File: src/rtl/hazard_if.sv
// Pipeline hazard bundle: ID/EX instruction fields in, pipeline control out.
interface hazard_if;
  logic [3:0]  id_op1;
  logic [3:0]  id_op2;
  logic [3:0]  ex_op1;
  logic [1:0]  ex_regwrite;
  logic        ex_memread;
  logic        id_branch;
  logic        branch_taken;
  logic        id_muldiv;
  logic        pc_write;
  logic        ifid_write;
  logic        idex_bubble;
  logic        ifid_flush;
  logic [1:0]  hz_state;
  logic [15:0] stall_total;

  // Pipeline side: drives the instruction fields, observes control
  modport master (
    output id_op1, id_op2, ex_op1, ex_regwrite, ex_memread,
           id_branch, branch_taken, id_muldiv,
    input  pc_write, ifid_write, idex_bubble, ifid_flush, hz_state, stall_total
  );

  // Hazard unit side
  modport slave (
    input  id_op1, id_op2, ex_op1, ex_regwrite, ex_memread,
           id_branch, branch_taken, id_muldiv,
    output pc_write, ifid_write, idex_bubble, ifid_flush, hz_state, stall_total
  );
endinterface

File: src/rtl/hazard_unit.sv
// Hazard detection unit: load-use / branch-dependency stalls, taken-branch
// flush and multi-cycle multiply/divide occupancy of EX.
module hazard_unit #(
  parameter int unsigned MULDIV_CYCLES = 4
) (
  input logic    clk,
  input logic    rst_n,
  hazard_if.slave hz
);

  typedef enum logic [1:0] {
    RUN     = 2'b00,
    STALL   = 2'b01,
    MD_BUSY = 2'b10
  } hz_state_e;

  // First busy-cycle count after a muldiv issues; busy lasts MULDIV_CYCLES-1 cycles
  localparam logic [3:0] MD_LOAD = 4'(MULDIV_CYCLES - 2);

  hz_state_e   state_r;
  hz_state_e   state_nxt_s;
  logic [3:0]  cnt_r;
  logic [3:0]  cnt_nxt_s;
  logic [1:0]  hz_len_s;
  logic        stall_s;
  logic        flush_s;
  logic [15:0] stall_total_r;
  logic        match1_s;
  logic        match2_s;

  assign match1_s = (hz.ex_op1 == hz.id_op1);
  assign match2_s = (hz.ex_op1 == hz.id_op2);

  // Hazard length seen by the ID instruction, highest priority first
  always_comb begin
    hz_len_s = 2'd0;
    if (hz.id_branch && hz.ex_memread && match1_s) begin
      hz_len_s = 2'd2;
    end else if (hz.ex_memread && (match1_s || match2_s)) begin
      hz_len_s = 2'd1;
    end else if (hz.id_branch && hz.ex_regwrite[1] && match1_s) begin
      hz_len_s = 2'd1;
    end else begin
      hz_len_s = 2'd0;
    end
  end

  // Next state, counter update and raw stall/flush decisions
  always_comb begin
    state_nxt_s = state_r;
    cnt_nxt_s   = cnt_r;
    stall_s     = 1'b0;
    flush_s     = 1'b0;
    case (state_r)
      RUN: begin
        if (hz_len_s != 2'd0) begin
          stall_s   = 1'b1;
          cnt_nxt_s = {2'b00, hz_len_s} - 4'd1;
          if (hz_len_s > 2'd1) begin
            state_nxt_s = STALL;
          end else begin
            state_nxt_s = RUN;
          end
        end else if (hz.id_branch) begin
          // branch wins over an (illegal) simultaneous muldiv
          flush_s = hz.branch_taken;
        end else if (hz.id_muldiv) begin
          cnt_nxt_s   = MD_LOAD;
          state_nxt_s = MD_BUSY;
        end else begin
          state_nxt_s = RUN;
        end
      end
      STALL: begin
        stall_s = 1'b1;
        if (cnt_r <= 4'd1) begin
          state_nxt_s = RUN;
        end else begin
          state_nxt_s = STALL;
        end
        if (cnt_r != 4'd0) begin
          cnt_nxt_s = cnt_r - 4'd1;
        end else begin
          cnt_nxt_s = 4'd0;
        end
      end
      MD_BUSY: begin
        stall_s = 1'b1;
        if (cnt_r == 4'd0) begin
          state_nxt_s = RUN;
          cnt_nxt_s   = 4'd0;
        end else begin
          state_nxt_s = MD_BUSY;
          cnt_nxt_s   = cnt_r - 4'd1;
        end
      end
      default: begin
        state_nxt_s = RUN;
        cnt_nxt_s   = 4'd0;
      end
    endcase
  end

  // Pipeline control outputs; reset forces a held, bubbled pipeline
  always_comb begin
    hz.pc_write    = 1'b0;
    hz.ifid_write  = 1'b0;
    hz.idex_bubble = 1'b1;
    hz.ifid_flush  = 1'b0;
    if (!rst_n) begin
      hz.pc_write    = 1'b0;
      hz.ifid_write  = 1'b0;
      hz.idex_bubble = 1'b1;
      hz.ifid_flush  = 1'b0;
    end else begin
      hz.pc_write    = ~stall_s;
      hz.ifid_write  = ~stall_s;
      hz.idex_bubble = stall_s;
      hz.ifid_flush  = flush_s;
    end
  end

  assign hz.hz_state    = state_r;
  assign hz.stall_total = stall_total_r;

  // State and counter registers
  always_ff @(posedge clk or negedge rst_n) begin
    if (!rst_n) begin
      state_r <= RUN;
      cnt_r   <= 4'd0;
    end else begin
      state_r <= state_nxt_s;
      cnt_r   <= cnt_nxt_s;
    end
  end

  // Saturating count of stalled cycles
  always_ff @(posedge clk or negedge rst_n) begin
    if (!rst_n) begin
      stall_total_r <= 16'd0;
    end else if (stall_s && (stall_total_r != 16'hFFFF)) begin
      stall_total_r <= stall_total_r + 16'd1;
    end else begin
      stall_total_r <= stall_total_r;
    end
  end

endmodule

File: src/flat_wrapper.sv
// flat-port wrapper written by rule: the top's interface ports become plain ports
module hazard_unit_flat 
#(
  parameter int unsigned MULDIV_CYCLES = 4
)
  (clk, rst_n, hz_id_op1, hz_id_op2, hz_ex_op1, hz_ex_regwrite, hz_ex_memread, hz_id_branch, hz_branch_taken, hz_id_muldiv, hz_pc_write, hz_ifid_write, hz_idex_bubble, hz_ifid_flush, hz_hz_state, hz_stall_total);
  hazard_if hz_i ();
  input logic clk;
  input logic rst_n;
  input wire logic [$bits(hz_i.id_op1)-1:0] hz_id_op1;
  input wire logic [$bits(hz_i.id_op2)-1:0] hz_id_op2;
  input wire logic [$bits(hz_i.ex_op1)-1:0] hz_ex_op1;
  input wire logic [$bits(hz_i.ex_regwrite)-1:0] hz_ex_regwrite;
  input wire logic [$bits(hz_i.ex_memread)-1:0] hz_ex_memread;
  input wire logic [$bits(hz_i.id_branch)-1:0] hz_id_branch;
  input wire logic [$bits(hz_i.branch_taken)-1:0] hz_branch_taken;
  input wire logic [$bits(hz_i.id_muldiv)-1:0] hz_id_muldiv;
  output wire logic [$bits(hz_i.pc_write)-1:0] hz_pc_write;
  output wire logic [$bits(hz_i.ifid_write)-1:0] hz_ifid_write;
  output wire logic [$bits(hz_i.idex_bubble)-1:0] hz_idex_bubble;
  output wire logic [$bits(hz_i.ifid_flush)-1:0] hz_ifid_flush;
  output wire logic [$bits(hz_i.hz_state)-1:0] hz_hz_state;
  output wire logic [$bits(hz_i.stall_total)-1:0] hz_stall_total;
  assign hz_i.id_op1 = hz_id_op1;
  assign hz_i.id_op2 = hz_id_op2;
  assign hz_i.ex_op1 = hz_ex_op1;
  assign hz_i.ex_regwrite = hz_ex_regwrite;
  assign hz_i.ex_memread = hz_ex_memread;
  assign hz_i.id_branch = hz_id_branch;
  assign hz_i.branch_taken = hz_branch_taken;
  assign hz_i.id_muldiv = hz_id_muldiv;
  assign hz_pc_write = hz_i.pc_write;
  assign hz_ifid_write = hz_i.ifid_write;
  assign hz_idex_bubble = hz_i.idex_bubble;
  assign hz_ifid_flush = hz_i.ifid_flush;
  assign hz_hz_state = hz_i.hz_state;
  assign hz_stall_total = hz_i.stall_total;
  hazard_unit #(.MULDIV_CYCLES(MULDIV_CYCLES)) u_core (.clk(clk), .rst_n(rst_n), .hz(hz_i));
endmodule
File: config.mk
export PLATFORM = ihp-sg13g2
export DESIGN_NAME = hazard_unit_flat
export DESIGN_NICKNAME = d
export VERILOG_FILES = /design/src/rtl/hazard_if.sv /design/src/rtl/hazard_unit.sv /design/src/flat_wrapper.sv
export SDC_FILE = /design/constraint.sdc
export NUM_CORES = 1
export LEC_CHECK = 0
export CORE_ASPECT_RATIO = 0.9
export CORE_MARGIN = 24
export CORE_UTILIZATION = 40
export DETAILED_ROUTE_END_ITERATION = 16
export DONT_BUFFER_PORTS = 1
export PLACE_DENSITY_LB_ADDON = 0.12
export SETUP_SLACK_MARGIN = 0.2
export SYNTH_ARGS = -nofsm -noshare
export SYNTH_HDL_FRONTEND = slang
export SYNTH_SLANG_ARGS = --single-unit
export TNS_END_PERCENT = 30
File: constraint.sdc
create_clock -name clk -period 1.54 [get_ports clk]
set_input_delay 0.308 -clock clk [delete_from_list [all_inputs] [get_ports clk]]
set_output_delay 0.308 -clock clk [all_outputs]
set_load 0.05 [all_outputs]
==> results.json, run 1 <==
{
  "cp_max_fo": 2,
  "crit_chain": "xor2_1 > nor3_2 > a221oi_1 > o21ai_1 > buf_4",
  "yosysTopAreaCellShare_pct": 46.3,
  "fillCellCount": 335,
  "clk_pin_slew_ns": 0.04,
  "period_share_pct": 87.9,
  "ir_worst_vdd_mv": 3.20,
  "final_nets": 193,
  "yosysSeqAreaShare_pct": 46.3,
  "yosys_register_bits": 22,
  "core-area_um2": 5450,
  "num_rows": 18,
  "design.die.area_um2": 15400,
  "endpoint_kind": "primary output",
  "yosysWarnings": 1,
  "cts_hold_buf": 0,
  "setup_violations": 0,
  "antenna_found_initial": 0,
  "timing.hold.ws_ns": 0.218,
  "synthTopCellsByCount": "dfrbpq_1, xor2_1, nor4_1",
  "root_buffer": "buf_4",
  "cpPeakStageDelay_ns": 0.21,
  "maxSlewViolCount": 0,
  "cap_violations": 0,
  "powerDensity_nw_per_um2": 696,
  "max_slew_margin_pct": 88.1,
  "htreeDepth": 2,
  "wl_mm": 4.46,
  "die_w_um": 128,
  "cts-buffers-inserted": 5,
  "drtPass1Iterations": 3,
  "multiInputGateArea_um2": 1120,
  "tightest_slew_ns": 0.298,
  "yosysUniqueCellTypes": 28,
  "synth.avg_cell_area_um2": 16.7,
  "synth_most_common_cell": "dfrbpq_1",
  "synth_area_leaders": "dfrbpq_1, xor2_1, nor4_1",
  "wire_per_inst_um": 25.8,
  "rsz0062_at_grt": "true",
  "route.detailed.drc": 0,
  "clock_latency_ns": 0.19,
  "dp.cells": 163,
  "final_util_pct": 47.8,
  "finalClockSkew_ns": 0.00194,
  "ioPinCount": 42,
  "hp-class": "in -> async",
  "crit_family": "compound AO/OA/AOI/OAI gates",
  "power_leakage_nw": 187,
  "drive_gt1_share_pct": 9.83,
  "num_antenna_cells": 0,
  "port_buffers": 0,
  "finalHoldViolations": 0,
  "first_iter_violations": 101,
  "syn_area_um2": 2330,
  "netlist_instances": 139,
  "cp.arrival_ns": 1.04,
  "syn_to_final_growth_pct": 12.0,
  "fin_cells": 173,
  "cts_tree": "done",
  "dieHeight_um": 120,
  "num_vias": 1036,
  "cts_sinks": 22,
  "track_usage_pct": 4.19,
  "grt_pass1_vias": 1120,
  "crit_buf_inv": 1,
  "dp_hpwl_mm": 3.61,
  "critical_path_class": "in -> out",
  "grt_overflow": 0,
  "cp_slowest_cell": "o21ai_1",
  "grt_start_max_net_pins": 25,
  "status": "finished, final reports clean",
  "r2r_cells": 7,
  "tapCellCount": 0,
  "clk_path_buf_depth": 2,
  "regArea_um2": 1080,
  "grt_pass1_wl_mm": 7.11,
  "antenna_left": 0,
  "crit_cells": 5,
  "syn_nets": 159,
  "drv_fanout": 0,
  "ys.flop_type": "dfrbpq_1",
  "place.gp.congestion": 0.489,
  "period_needed_ns": 1.35,
  "cp-start-kind": "input port",
  "fmax_ghz": 0.739,
  "start_util_pct": 42.6,
  "yosysTopAreaCell": "dfrbpq_1",
  "cp_data_required_time_ns": 1.23,
  "post_drt_via_cell_ratio": 5.99
}
## where the power goes
part / internal, mW / switching, mW / total, mW
clock network: 0.123 / 0.121 / 0.245
logic: 0.192 / 0.416 / 0.608
registers: 0.919 / 0.0419 / 0.961
total: 1.24 / 0.579 / 1.81
## kinds of logic after synthesis
family | count (synthesis) | synth area share [%]
XOR/XNOR | 22 | 13.7
AND/OR/NAND/NOR | 62 | 25.4
flip-flops | 22 | 46.3
multiplexers | 3 | 2.34
AO/OA/AOI/OAI | 15 | 6.47
buffers and inverters | 15 | 5.69
## per-layer routing
| metal | vias to the layer above | GRT usage [%] | wire (µm) |
|---|---|---|---|
| Metal4 | 0 | 0 | 2 |
| Metal3 | 2 | 6.72 | 1880 |
| Metal2 | 461 | 10.5 | 2580 |
| Metal1 | 573 | - | - |
| Metal5 | - | 0 | 0 |
## cell usage in the layout, fill, tap and decap left out, drive strengths merged, types with 7 or more instances in the layout
| cell | instances |
|---|---|
| nand2 | 9 |
| nor4 | 13 |
| dfrbpq | 22 |
| nand3 | 9 |
| o21ai | 7 |
| buf | 37 |
| nor2 | 7 |
| xor2 | 17 |
| inv | 12 |
## layout make-up
type / instances / area share [%]
multi-input cells: 102 / 43.1
repair buffers: 32 / 10.2
clock buffers: 5 / 2.79
inverters: 10 / 2.16
flip-flops and latches: 22 / 41.4
clock inverters: 2 / 0.418
## through the flow
step,setup TNS [ns],total power [mW],setup WS [ns],cell area (µm²)
2_1_floorplan,-0.806,1.48,-0.466,2360
3_3_place_gp,0,1.56,0.122,2490
3_5_place_dp,0,1.58,0.0992,2490
4_1_cts,0,1.82,0.186,2580
5_1_grt,0,1.92,0.113,2610
6_report,0,1.81,0.187,2610
## state kept, by name (all words and copies together), names as in the netlist
name / flops
u_core.cnt_r: 4
u_core.hz.hz_state: 2
u_core.hz.stall_total: 16
## final timing paths
| check | startpoint | to | slack, ns |
|---|---|---|---|
| worst max-delay path | hz_ex_op1[3] | hz_idex_bubble | 0.19 |
| worst min-delay path | rst_n | u_core.hz.stall_total[14]$_DFFE_PN0P_ | 0.22 |
| worst max register to register | u_core.hz.stall_total[2]$_DFFE_PN0P_ | u_core.hz.stall_total[13]$_DFFE_PN0P_ | 0.27 |
| worst min register to register | u_core.cnt_r[3]$_DFFE_PN0P_ | u_core.cnt_r[3]$_DFFE_PN0P_ | 0.29 |
| max in group asynchronous | rst_n | u_core.hz.stall_total[3]$_DFFE_PN0P_ | 1.30 |
| min in group clk | hz_ex_memread | u_core.hz.hz_state[0]$_DFFE_PN0P_ | 0.24 |
## repair_timing
| item | 4_1_cts | 5_1_grt |
|---|---|---|
| setup buffers | 1 | 2 |
| pin swaps | 0 | 4 |
| gates resized for setup | 1 | 1 |
| endpoints found under the setup margin | 4 | 18 |
| hold endpoints to repair | 0 | 0 |
No activity file was read; power rests on OpenSTA's default activity.
==> run 2, diff against run 1 <==
Clock period 1.54 ns to 1.31 ns, I/O delays scaled along.
==> run 2 against run 1 <==
Compared with the run above:
- via count increased by 7.1%
- highest routed layer unchanged
- register-to-register slack got worse by 0.15 ns
- utilization increased by 7.3 points
- largest power group unchanged
==> results.json, run 2 (synthesis results as in run 1) <==
{
  "clk_path_buf_depth": 2,
  "drive_gt1_share_pct": 29.3,
  "maxSlewViolCount": 0,
  "period_share_pct": 96.0,
  "ioPinCount": 42,
  "power_leakage_nw": 166,
  "cp-start-kind": "input port",
  "grt_pass1_vias": 1147,
  "dp_hpwl_mm": 3.67,
  "multiInputGateArea_um2": 1290,
  "wire_per_inst_um": 26.8,
  "num_rows": 18,
  "wl_mm": 4.94,
  "final_util_pct": 55.1,
  "clock_latency_ns": 0.19,
  "grt_pass1_wl_mm": 6.96,
  "fmax_ghz": 0.795,
  "fillCellCount": 320,
  "tightest_slew_ns": 0.313,
  "final_nets": 203,
  "antenna_left": 0,
  "dieHeight_um": 120,
  "crit_family": "compound AO/OA/AOI/OAI gates",
  "cts_tree": "done",
  "cpPeakStageDelay_ns": 0.18,
  "syn_to_final_growth_pct": 29.1,
  "track_usage_pct": 4.14,
  "htreeDepth": 2,
  "crit_buf_inv": 2,
  "rsz0062_at_grt": "true",
  "num_antenna_cells": 0,
  "hp-class": "in -> async",
  "cap_violations": 0,
  "tapCellCount": 0,
  "first_iter_violations": 67,
  "cp_data_required_time_ns": 1.05,
  "final_common_cell": "buf_1",
  "status": "finished, final reports clean",
  "endpoint_kind": "primary output",
  "largest_register_ffs": 16,
  "layout_setup_ws_ns": 0.0518,
  "fin_cells": 184,
  "timing.hold.ws_ns": 0.169,
  "powerDensity_nw_per_um2": 784,
  "num_vias": 1110,
  "design.die.area_um2": 15400,
  "cp_max_fo": 2,
  "period_needed_ns": 1.26,
  "dp.cells": 167,
  "antenna_found_initial": 0,
  "post_drt_via_cell_ratio": 6.03,
  "grt_start_max_net_pins": 25,
  "dp_worst_setup_slack_ns": 0.0127,
  "setup_violations": 0,
  "core-area_um2": 5450,
  "finalPower_mw": 2.35,
  "cts-buffers-inserted": 5,
  "route.detailed.drc": 0,
  "finalHoldViolations": 0,
  "place.gp.congestion": 0.486,
  "cp.arrival_ns": 1.00,
  "critical_path_class": "in -> out",
  "start_util_pct": 42.6,
  "cts_hold_buf": 0,
  "drv_fanout": 0,
  "cp_slowest_cell": "o21ai_1",
  "die_w_um": 128,
  "clk_pin_slew_ns": 0.04,
  "ir_worst_vdd_mv": 4.55,
  "max_slew_margin_pct": 87.5,
  "port_buffers": 0,
  "crit_chain": "xor2_1 > nor3_2 > a221oi_1 > o21ai_1 > buf_1 > buf_8",
  "final_cell_mix": "buf_1, xor2_1, dfrbpq_2, nor4_2, inv_1",
  "root_buffer": "buf_4",
  "regArea_um2": 1100,
  "drtPass1Iterations": 4,
  "cts_sinks": 22,
  "finalClockSkew_ns": 0.00393,
  "grt_overflow": 0
}
==> run 2: cell count changes in the layout (fill, tap and decap cells not counted), moves of 5 or more <==
cell,change
nor4_1,-12
dfrbpq_1,-14
buf_8,+5
buf_1,+7
dfrbpq_2,+14
nor4_2,+12
==> run 2: layout make-up <==
cell class / count / share of cell area [%]
multi-input cells: 102 / 43.1
flip-flops and latches: 22 / 36.7
repair buffers: 42 / 15.3
clock buffers: 6 / 2.66
inverters: 10 / 1.87
clock inverters: 2 / 0.363
==> run 2: worst reg2reg max path, stage delays in order (launching register included) <==
cell	delay [ns]
dfrbpq_2	0.19
nand4_1	0.13
buf_2	0.13
buf_1	0.09
nor2_2	0.10
nand3_1	0.15
nor4_2	0.16
xor2_1	0.12
==> run 2: final timing paths <==
kind | startpoint | end | slack, ns | cells past startpoint
hold / removal | rst_n | u_core.hz.stall_total[15]$_DFFE_PN0P_ | 0.17 | 0
max in group asynchronous | rst_n | u_core.hz.stall_total[3]$_DFFE_PN0P_ | 1.12 | 0
hold reg to reg | u_core.cnt_r[3]$_DFFE_PN0P_ | u_core.cnt_r[3]$_DFFE_PN0P_ | 0.30 | 2
setup reg to reg | u_core.hz.stall_total[0]$_DFFE_PN0P_ | u_core.hz.stall_total[9]$_DFFE_PN0P_ | 0.12 | 7
min in group clk | hz_ex_memread | u_core.hz.hz_state[0]$_DFFE_PN0P_ | 0.19 | 2
setup / recovery | hz_ex_op1[0] | hz_idex_bubble | 0.05 | 6
==> run 2: where the power goes <==
part	switching [mW]	internal (mW)	total (mW)
Clock	0.152	0.154	0.306
Combinational	0.559	0.341	0.900
Sequential	0.0485	1.10	1.15
==> run 2: what timing repair did <==
item                                    4_1_cts  5_1_grt
cloned                                        0        0
pin swaps                                     1       16
resized for setup                             7       23
setup buffers                                 7        2
endpoints found under the setup margin       20       20
==> run 2: metrics by stage <==
step,cell area (µm²),TNS (ns)
2_1_floorplan,2400,-1.22
3_5_place_dp,2590,0
3_3_place_gp,2590,0
6_report,3000,0
5_1_grt,3000,-0.0458
4_1_cts,2780,0
==> run 2: routing by layer <==
metal	vias up	wire, µm	GRT usage (%)
Metal2	488	2880	10.1
Metal5	-	0	0
Metal3	29	1950	6.79
Metal1	593	-	-
Metal4	0	109	0
==> run 3, diff against run 2 <==
Settings changed: MAX_ROUTING_LAYER from default to Metal4.
==> run 3 against run 2 <==
Compared with the run above:
- largest power group unchanged
- critical path depth is the same
- routed wire length rose by 0.55%
- hold slack got worse by 0.00080 ns
- utilization did not move
- largest cell class unchanged
- die area stayed put
- global-route usage increased by 1.6 points
- final area did not move
- critical endpoint unchanged
- sequential share of layout area stayed put
==> results.json, run 3 (synthesis results as in run 1) <==
{
  "wl_mm": 4.96,
  "ir_worst_vdd_mv": 4.56,
  "cp.arrival_ns": 0.99,
  "first_iter_violations": 61,
  "grt_start_max_net_pins": 25,
  "finalHoldViolations": 0,
  "fmax_ghz": 0.798,
  "fillCellCount": 320,
  "final_common_cell": "buf_1",
  "rsz0062_at_grt": "true",
  "finalClockSkew_ns": 0.00399,
  "finalPower_mw": 2.36,
  "critical_path_class": "in -> out",
  "clock_latency_ns": 0.19,
  "wl_metal3_mm": 1.95,
  "final_nets": 203,
  "regToRegStartpoint": "u_core.hz.stall_total[0]$_DFFE_PN0P_",
  "core-area_um2": 5450,
  "num_rows": 18,
  "drv_fanout": 0,
  "grt_pass1_wl_mm": 6.98,
  "powerDensity_nw_per_um2": 784,
  "cp_max_fo": 2,
  "wl_metal4_um": 86,
  "setup_violations": 0,
  "endpoint_kind": "primary output",
  "drt-metal2-wl_mm": 2.93,
  "cp_data_required_time_ns": 1.05,
  "cts_hold_buf": 0,
  "cts_tree": "done",
  "r2r_cells": 7,
  "layout_setup_ws_ns": 0.0563,
  "period_needed_ns": 1.25,
  "crit_chain": "xor2_1 > nor3_2 > a221oi_1 > o21ai_1 > buf_1 > buf_8",
  "dp_worst_setup_slack_ns": 0.0127,
  "status": "finished, final reports clean",
  "tapCellCount": 0,
  "ioPinCount": 42,
  "cts-buffers-inserted": 5,
  "maxSlewViolCount": 0,
  "rrSetupSlack_ns": 0.12,
  "antenna_left": 0,
  "syn_to_final_growth_pct": 29.1,
  "tightest_slew_ns": 0.312,
  "cap_violations": 0,
  "drtPass1Iterations": 4,
  "start_util_pct": 42.6,
  "port_buffers": 0,
  "hp-class": "in -> async",
  "place.gp.congestion": 0.598,
  "grt_pass1_vias": 1150,
  "htreeDepth": 2,
  "num_vias": 1101,
  "cp-start-kind": "input port",
  "cts_sinks": 22,
  "root_buffer": "buf_4",
  "cpPeakStageDelay_ns": 0.18,
  "clk_path_buf_depth": 2,
  "grt_overflow": 0,
  "clk_pin_slew_ns": 0.04,
  "cp_slowest_cell": "o21ai_1",
  "design.die.area_um2": 15400,
  "num_antenna_cells": 0,
  "wire_per_inst_um": 27.0,
  "die_w_um": 128,
  "antenna_found_initial": 0,
  "final_cell_mix": "buf_1, xor2_1, dfrbpq_2, nor4_2, inv_1",
  "reg2reg_to": "u_core.hz.stall_total[9]$_DFFE_PN0P_",
  "track_usage_pct": 5.74,
  "power_leakage_nw": 166,
  "route.detailed.drc": 0,
  "largest_register_ffs": 16,
  "dp_hpwl_mm": 3.67,
  "period_share_pct": 95.7,
  "drive_gt1_share_pct": 29.3,
  "dieHeight_um": 120,
  "max_slew_margin_pct": 87.5,
  "post_drt_via_cell_ratio": 5.98
}
-- run 3: cell counts in the layout (fill, tap and decap cells not counted) --
No cell type changed its count.
-- run 3: per-layer routing --
metal | up-vias | share of wire [%] | track usage (%)
Metal5 | - | 0 | -
Metal4 | 0 | 1.7 | 0
Metal2 | 485 | 59 | 10.1
Metal1 | 595 | - | -
Metal3 | 21 | 39 | 6.79
-- run 3: timing repair --
item                                    4_1_cts  5_1_grt
endpoints found under the setup margin       20       20
resized for setup                             7       23
setup buffers                                 7        2
pin swaps                                     1       16
-- run 3: cell type report --
cell class              count  area [µm²]  area share (%)
multi-input cells         102        1290            43.1
inverters                  10        56.2            1.87
repair buffers             42         459            15.3
clock buffers               6        79.8            2.66
clock inverters             2        10.9           0.363
flip-flops and latches     22        1100            36.7
-- run 3: metrics by stage --
step                TNS [ns]  hold slack (ns)  std cells  utilization [%]  area [µm²]
global placement           0            0.280        167             47.5        2590
detailed placement         0            0.281        167             47.5        2590
finish                     0            0.168        184             55.1        3000
global route         -0.0458            0.161        184             55.1        3000
CTS                        0            0.172        182             51.0        2780
floorplan              -1.22            0.262        139                -        2400
-- run 3: worst max path at each step --
stage,start,end,slack [ns],depth (start not counted)
2_1_floorplan,hz_ex_op1[2],hz_pc_write,-0.60,8
3_3_place_gp,hz_ex_op1[2],u_core.hz.stall_total[10]$_DFFE_PN0P_,0.03,7
3_5_place_dp,hz_ex_op1[2],u_core.hz.stall_total[8]$_DFFE_PN0P_,0.01,7
4_1_cts,u_core.hz.hz_state[1]$_DFFE_PN0P_,hz_idex_bubble,0.05,6
5_1_grt,hz_ex_op1[0],hz_idex_bubble,-0.03,6
6_report,hz_ex_op1[0],hz_idex_bubble,0.06,6
-- run 3: critical path: cells and delay by family --
family | cells | cell delay [ns]
AOI/OAI and AO/OA | 2 | 0.30
xor gates and xnor gates | 1 | 0.10
buffers and inverters | 2 | 0.21
and+or+nand+nor | 1 | 0.11
-- run 3: where the power goes --
part	total [mW]	internal [mW]	switching [mW]
clock	0.307	0.154	0.153
sequential	1.15	1.10	0.0484
combinational	0.901	0.341	0.560
total	2.36	1.59	0.761
